File: config.mk
export PLATFORM = asap7
export DESIGN_NAME = down_counter8
export DESIGN_NICKNAME = d
export VERILOG_FILES = /design/src/rtl/counter_pkg.sv /design/src/rtl/seg7_decoder.sv /design/src/rtl/down_counter8.sv
export SDC_FILE = /design/constraint.sdc
export NUM_CORES = 1
export LEC_CHECK = 0
export ABC_AREA = 1
export BUFFER_PORTS_ARGS = -buffer_cell BUFx2_ASAP7_75t_R
export CELL_PAD_IN_SITES_DETAIL_PLACEMENT = 1
export CELL_PAD_IN_SITES_GLOBAL_PLACEMENT = 2
export CORE_UTILIZATION = 24
export CORNER = BC
export CTS_CLUSTER_DIAMETER = 50
export DETAILED_ROUTE_END_ITERATION = 12
export GPL_TIMING_DRIVEN = 0
export HOLD_SLACK_MARGIN = 8.0
export PLACE_DENSITY = 0.83
export SYNTH_ARGS = -nofsm -noshare
export SYNTH_HDL_FRONTEND = slang
export SYNTH_SLANG_ARGS = --single-unit
File: constraint.sdc
# times in ps, capacitances in fF
create_clock -name CLK -period 140 [get_ports CLK]
set_clock_uncertainty 20 [all_clocks]
set_input_delay 0 -clock CLK [delete_from_list [all_inputs] [get_ports CLK]]
set_output_delay 0 -clock CLK [all_outputs]
set_load 2 [all_outputs]
File: src/rtl/counter_pkg.sv
// Shared constants for the 3-bit down counter: count width, segment table
// and the toggle mask that drives the counter's next-state logic.
package counter_pkg;

  localparam int CNT_W = 3;
  localparam int SEG_W = 7;

  // Segment codes are g..a (bit 6 = g) and active-low.
  localparam logic [SEG_W-1:0] SEG_BLANK = 7'b1111111;
  localparam logic [7:0][SEG_W-1:0] SEG_TABLE = {
    7'b1111000,  // 7
    7'b0000010,  // 6
    7'b0010010,  // 5
    7'b0011001,  // 4
    7'b0110000,  // 3
    7'b0100100,  // 2
    7'b1111001,  // 1
    7'b1000000   // 0
  };

  // Down-count toggle mask: bit0 always, bit1 when q0=0, bit2 when q1:q0=00.
  function automatic logic [CNT_W-1:0] down_toggle(input logic [CNT_W-1:0] q);
    return {~q[1] & ~q[0], ~q[0], 1'b1};
  endfunction

endpackage

File: src/rtl/seg7_decoder.sv
// Hex-digit to seven-segment decoder (g..a, active-low); digits 8-F are blank.
module seg7_decoder
  import counter_pkg::*;
(
  input  logic [3:0]       digit,
  output logic [SEG_W-1:0] seg
);

  always_comb begin
    seg = SEG_BLANK;
    if (!digit[3]) seg = SEG_TABLE[digit[2:0]];
  end

endmodule

File: src/rtl/down_counter8.sv
// 3-bit down counter with load, wrap borrow pulse and seven-segment output.
// Build option: DOWN_COUNTER8_ONESHOT_EN makes the count stop at 0 instead of wrapping.
module down_counter8
  import counter_pkg::*;
#(
  parameter logic [CNT_W-1:0] RST_VAL = 3'd0
) (
  input  logic             CLK,
  input  logic             rst_n,
  input  logic             en,
  input  logic             load,
  input  logic [CNT_W-1:0] iData,
  output logic [CNT_W-1:0] oQ,
  output logic             oBorrow,
  output logic [SEG_W-1:0] oDisplay
);

  logic at_zero;
  logic cnt_step;
  logic borrow_nxt;

  assign at_zero = (oQ == '0);

`ifdef DOWN_COUNTER8_ONESHOT_EN
  // Parked at zero until a load or reset restarts it; no wrap, so no borrow.
  assign cnt_step   = en & ~load & ~at_zero;
  assign borrow_nxt = 1'b0;
`else
  assign cnt_step   = en & ~load;
  assign borrow_nxt = en & ~load & at_zero;
`endif

  always_ff @(posedge CLK or negedge rst_n) begin
    if (!rst_n) begin
      oQ      <= RST_VAL;
      oBorrow <= 1'b0;
    end else begin
      if (load)          oQ <= iData;
      else if (cnt_step) oQ <= oQ ^ down_toggle(oQ);
      oBorrow <= borrow_nxt;
    end
  end

  seg7_decoder u_seg (
    .digit ({1'b0, oQ}),
    .seg   (oDisplay)
  );

endmodule
==> results of run 1 <==
through the flow:
stage	cells	hold WS [ps]
after floorplan	43	-36.90
after global placement	92	-22.07
after detailed placement	92	-22.00
after CTS	126	10.56
after global routing	130	13.20
final	130	11.51
layout make-up:
class	count	area, um^2
Clock buffer	3	0.2187
Tie cell	4	0.1750
Sequential cell	4	1.516
Fill cell	167	8.675
Timing Repair Buffer	52	4.418
Tap cell	32	0.9331
Inverter	7	0.4520
Buffer	2	0.2916
Multi-Input combinational cell	26	2.916
cells by family after synthesis:
logic type	Yosys count	synth area share (%)
AO/OA/AOI/OAI	12	26.51
buffers and inverters	9	12.68
flip-flops	4	29.97
other	1	0.8646
AND/OR/NAND/NOR	14	29.97
Yosys cell counts, drive strengths merged:
cell type / instances
INV: 7
OAI21: 6
AND2: 5
DFFASRHQN: 4
NOR2: 4
AO21: 3
NAND2: 3
AND3: 2
AOI21: 2
BUF: 2
AOI22: 1
TIEHI: 1
power breakdown:
part / internal (mW) / total, mW / switching, mW
registers: 0.0378 / 0.0401 / 0.00226
logic: 0.0892 / 0.161 / 0.0719
clock network: 0.0282 / 0.0458 / 0.0175
total: 0.155 / 0.247 / 0.0917
path summary, 6_finish.rpt:
kind | from | endpoint | cells after the start | slack (ps)
worst min-delay path | load | oQ[1] | 6 | 12
max in group asynchronous | rst_n | oBorrow | 7 | 70
worst min register to register | oQ[2] | oQ[2] | 3 | 45
min in group asynchronous | rst_n | oQ[2] | 7 | 18
worst max register to register | oQ[0] | oQ[2] | 6 | -15
worst max-delay path | oQ[1] | oDisplay[1] | 6 | -21
worst max-delay path, cell delays in order (launching register included):
cell and delay (ps):
DFFASRHQNx1 41, BUFx6f 18, NAND2x2 13, INVx3 8, NOR2x2 9, AND2x4 14
BUFx6f 11
layer usage:
metal  track usage, %  up-vias
M7                  0        -
M6                  0        0
M5              2.333        0
M4              1.089       10
M3              11.08       26
M2              7.979      293
M1                  -      237
timing repair:
action                                 4_1_cts  5_1_grt
setup endpoints to repair                   10       11
setup buffers                                7        5
endpoints found under the hold margin        8        1
resized for setup                           13        7
pin swaps                                    4        4
hold buffers                                24        2
sequential cells by signal (all words and copies together) (netlist names):
register and cells:
oBorrow 1, oQ 3
==> flow_summary_export.csv, run 1 <==
group,metric,value,unit
clock_tree,clk_pin_slew,7,ps
timing,setup_slack,-20.61,ps
global_routing,grt_max_degree,8,
timing,period_share,114.7,%
detailed_routing,drc,0,
clock_tree,clk_latency,25,ps
worst_setup_path,startpoint_type,"register",
pwr,p_leak,6.440,nW
detailed_routing,drt_wl_total,167,um
yosys,synth_cell_types,18,
floorplanning,die_area,43.44,um^2
timing,min_period,160.6,ps
yosys,syn_inst,40,
clock_tree,clockBufferDepth,2,
final_layout,layout_common_cells,"BUFx2, BUFx3, BUFx6f",
clock_tree,cts.sinks,4,
worst_setup_path,required,120,ps
floorplanning,num_rows,16,
pwr,vdd_drop_max,5.284,mV
detailed_routing,dr.max_layer_used,"M5",
timing,finalSetupTns,-147.4,ps
global_routing,grt_pass1_vias,575,
yosys,ys_seq_area_share,29.97,%
final_layout,n_antenna_cell,0,
placement,pre_cts_ws,-18.15,ps
status,violations,"setup timing",
detailed_routing,drt-vias-per-instance,4.354,
yosys,ys_seq_elements,4,
global_routing,overflow,0,
detailed_routing,first_pass_iters,1,
timing,worstMarginPinSlew,23.52,ps
yosys,syn_area_per_cell,0.1265,um^2
detailed_routing,wl_m3,97,um
timing,slew_headroom,92.65,%
final_layout,stdcell_area,10.92,um^2
floorplanning,ios,18,
yosys,synth_top_area_share,29.97,%
worst_setup_path,crit_arrival,141,ps
floorplanning,dieWidth,6.591,um
timing,setup_viol,11,
detailed_routing,wl_per_cell,1.285,um
final_layout,syn2layout_area_growth,115.9,%
timing,finalHoldViolCount,0,
worst_setup_path,crit_fanout,5,
run,maxCapViolCount,0,
placement,dp_hpwl,89.30,um
clock_tree,cts_buffers,3,
detailed_routing,dr_wl_m4,9,um
hold_path,hp-class,"in2reg",
final_layout,finish.utilization,55.73,%
clock_tree,cts_tree,"built",
worst_setup_path,critPathKind,"reg2out",
detailed_routing,vias,566,
floorplanning,coreArea,19.60,um^2
pwr,total_power,0.2469,mW
status,status,"finished with violations",
detailed_routing,wl_m2,54,um
yosys,synth_area_leaders,"DFFASRHQNx1, OAI21x1, AND2x4, NOR2x2, AND2x2",
detailed_routing,drtIter0Drc,0,
floorplanning,chipHeight,6.591,um
yosys,netlist_area,5.059,um^2
placement,port_buffers,17,
global_routing,grt_usage,4.680,%
timing,fmax,6226,MHz
timing,rsz0062_at_grt,"true",
final_layout,drive_gt1_share,71.43,%
clock_tree,htreeDepth,1,
global_routing,grt_pass1_wl,251,um
yosys,yosys.area.top_type,"DFFASRHQNx1",
placement,placedInstanceArea,7.363,um^2
final_layout,nets,107,
pwr,power_density,22610,nW/um^2
floorplanning,start_util,25.82,%
clock_tree,root_buffer,"BUFx2",
yosys,ys.warnings.count,1,
placement,place_congestion,0.4624,
timing,slew_viol_final,0,
worst_setup_path,worstSetupEndpointType,"primary output",
final_layout,final_common_cell,"BUFx2",
detailed_routing,ant_nets,0,
Power figures use the tool's default switching activity.
==> run 2: changes to the inputs <==
- CORE_UTILIZATION: 24 -> 26
- PLACE_DENSITY: 0.83 -> 0.85
- clock period: 140 -> 165 ps (I/O delays scaled with it)
==> run 2 against run 1 <==
  * The flow now finishes without violations
  * Via count down 4.1%
  * Design area is 7.2% lower
  * Flip-flop and latch count did not move
  * Register-to-register slack gained 22 ps
  * Die area is 5.4% lower
  * Non-clock buffer count shrank 3
  * Power decreased by 24%
  * Critical endpoint is now oDisplay[5]
==> flow_summary_export.csv, run 2 (synthesized netlist as in run 1, its figures left out) <==
group,metric,value,unit
timing,finalSetupTns,0,ps
floorplanning,ios,18,
final_layout,nets,104,
detailed_routing,vias,543,
global_routing,grt_pass1_vias,602,
timing,period_share,98.21,%
detailed_routing,drc,0,
pwr,p_int,0.1171,mW
run,maxCapViolCount,0,
clock_tree,clockBufferDepth,2,
timing,slew_viol_final,0,
floorplanning,num_rows,16,
global_routing,grt_usage,4.379,%
worst_setup_path,required,145,ps
detailed_routing,ant_nets,0,
global_routing,use_m4,1.212,%
detailed_routing,drt-vias-per-instance,4.276,
pwr,combinationalPowerShare,61.5,%
final_layout,final_common_cell,"BUFx2",
global_routing,grt_max_degree,9,
placement,pre_cts_ws,8.762,ps
status,status,"finished, final reports clean",
worst_setup_path,critPathKind,"reg2out",
detailed_routing,drtIter0Drc,3,
clock_tree,root_buffer,"BUFx2",
final_layout,n_antenna_cell,0,
floorplanning,start_util,26.77,%
global_routing,overflow,0,
global_routing,gr-usage-m2,6.636,%
final_layout,filler_cell_count,159,
hold_path,hp-class,"in2reg",
global_routing,top_usage_layer,"M3",
pwr,power.share.sequential,18.0,%
detailed_routing,wl_per_cell,1.047,um
detailed_routing,drt_wl_total,133,um
timing,finalHoldViolCount,0,
pwr,vdd_drop_max,4.724,mV
clock_tree,clk_pin_slew,8,ps
clock_tree,cts.sinks,4,
floorplanning,die_area,41.10,um^2
floorplanning,dieWidth,6.411,um
global_routing,grt_pass1_wl,227,um
timing,rsz0062_at_grt,"true",
timing,setup_viol,0,
pwr,power_density,18630,nW/um^2
clock_tree,htreeDepth,1,
timing,min_period,162.0,ps
final_layout,syn2layout_area_growth,100.3,%
worst_setup_path,crit_fanout,7,
final_layout,finish.utilization,53.63,%
final_layout,largest_reg_flops,3,
timing,setup_slack,2.953,ps
timing,slew_headroom,92.72,%
placement,placedInstanceArea,7.363,um^2
detailed_routing,wl_m2,44,um
pwr,total_power,0.1888,mW
placement,dp_hpwl,88.40,um
floorplanning,coreArea,18.90,um^2
floorplanning,chipHeight,6.411,um
pwr,sw_frac_of_total,37.96,%
worst_setup_path,worstSetupEndpointType,"primary output",
placement,port_buffers,17,
final_layout,drive_gt1_share,70.53,%
global_routing,m3_usage,10.42,%
final_layout,layout_common_cells,"BUFx2, BUFx3, OAI21x1",
worst_setup_path,startpoint_type,"register",
clock_tree,clk_latency,25,ps
pwr,power_switching,0.07165,mW
placement,place_congestion,0.4573,
detailed_routing,dr_wl_m4,5,um
worst_setup_path,crit_arrival,142,ps
detailed_routing,first_pass_iters,2,
detailed_routing,wl_m3,76,um
clock_tree,cts_buffers,3,
timing,fmax,6171,MHz
timing,worstMarginPinSlew,23.29,ps
pwr,p_leak,5.625,nW
clock_tree,cts_tree,"built",
final_layout,stdcell_area,10.13,um^2
final_layout,regMostFlops,"oQ",
pwr,pwr-share-clk,20.5,%
final_layout,top_regs,"oQ x3, oBorrow x1",
[run 2: what timing repair did]
item / in CTS / in global routing
pin swaps: 1 / 2
hold endpoints to repair: 8 / 0
resized for setup: 1 / 3
endpoints found under the setup margin: 5 / 3
setup buffers: 4 / 4
hold buffers: 24 / 0
[run 2: routing by layer]
metal	vias up	part of all wire, %
M1	231	-
M2	277	33
M3	21	57
M4	14	3.8
M5	0	5.3
M6	0	0
M7	-	0
[run 2: final timing paths]
kind,startpoint,to,slack (ps),cells past startpoint
min in group asynchronous,rst_n,oQ[1],17,7
min reg2reg,oQ[2],oQ[2],45,3
max,oQ[0],oDisplay[5],3,5
max reg2reg,oQ[0],oQ[2],7,6
max in group asynchronous,rst_n,oQ[0],95,7
min,load,oQ[1],8,6
[run 2: metrics by stage]
stage	instances	hold WS [ps]
after global placement	92	-22.60
after global routing	127	9.851
final	127	8.437
after CTS	123	8.110
after detailed placement	92	-22.85
after floorplan	43	-36.90
[run 2: critical path, cell delays in order (launching register included)]
cell and delay [ps]:
DFFASRHQNx1 41, BUFx6f 18, NAND2x2 12, BUFx3 16, AO21x1 13, BUFx2 15
[run 2: power groups by stage]
| stage | logic, mW | registers [mW] | clock network, mW |
|---|---|---|---|
| 2_1_floorplan | 0.0590 | 0.0367 | 0 |
| 3_3_place_gp | 0.0826 | 0.0370 | 0 |
| 3_5_place_dp | 0.0831 | 0.0370 | 0 |
| 4_1_cts | 0.108 | 0.0339 | 0.0385 |
| 5_1_grt | 0.121 | 0.0341 | 0.0407 |
| 6_report | 0.116 | 0.0339 | 0.0387 |
[run 2: layout make-up]
| cell class | instances | area [um^2] | share of cell area (%) |
|---|---|---|---|
| clock buffer | 3 | 0.2187 | 2.158 |
| tie | 4 | 0.1750 | 1.727 |
| timing repair buffer | 49 | 3.732 | 36.83 |
| multi-input combinational | 26 | 2.916 | 28.78 |
| tap | 32 | 0.9331 | 9.209 |
| inverter | 7 | 0.3791 | 3.741 |
| buffer | 2 | 0.2624 | 2.590 |
| sequential | 4 | 1.516 | 14.96 |
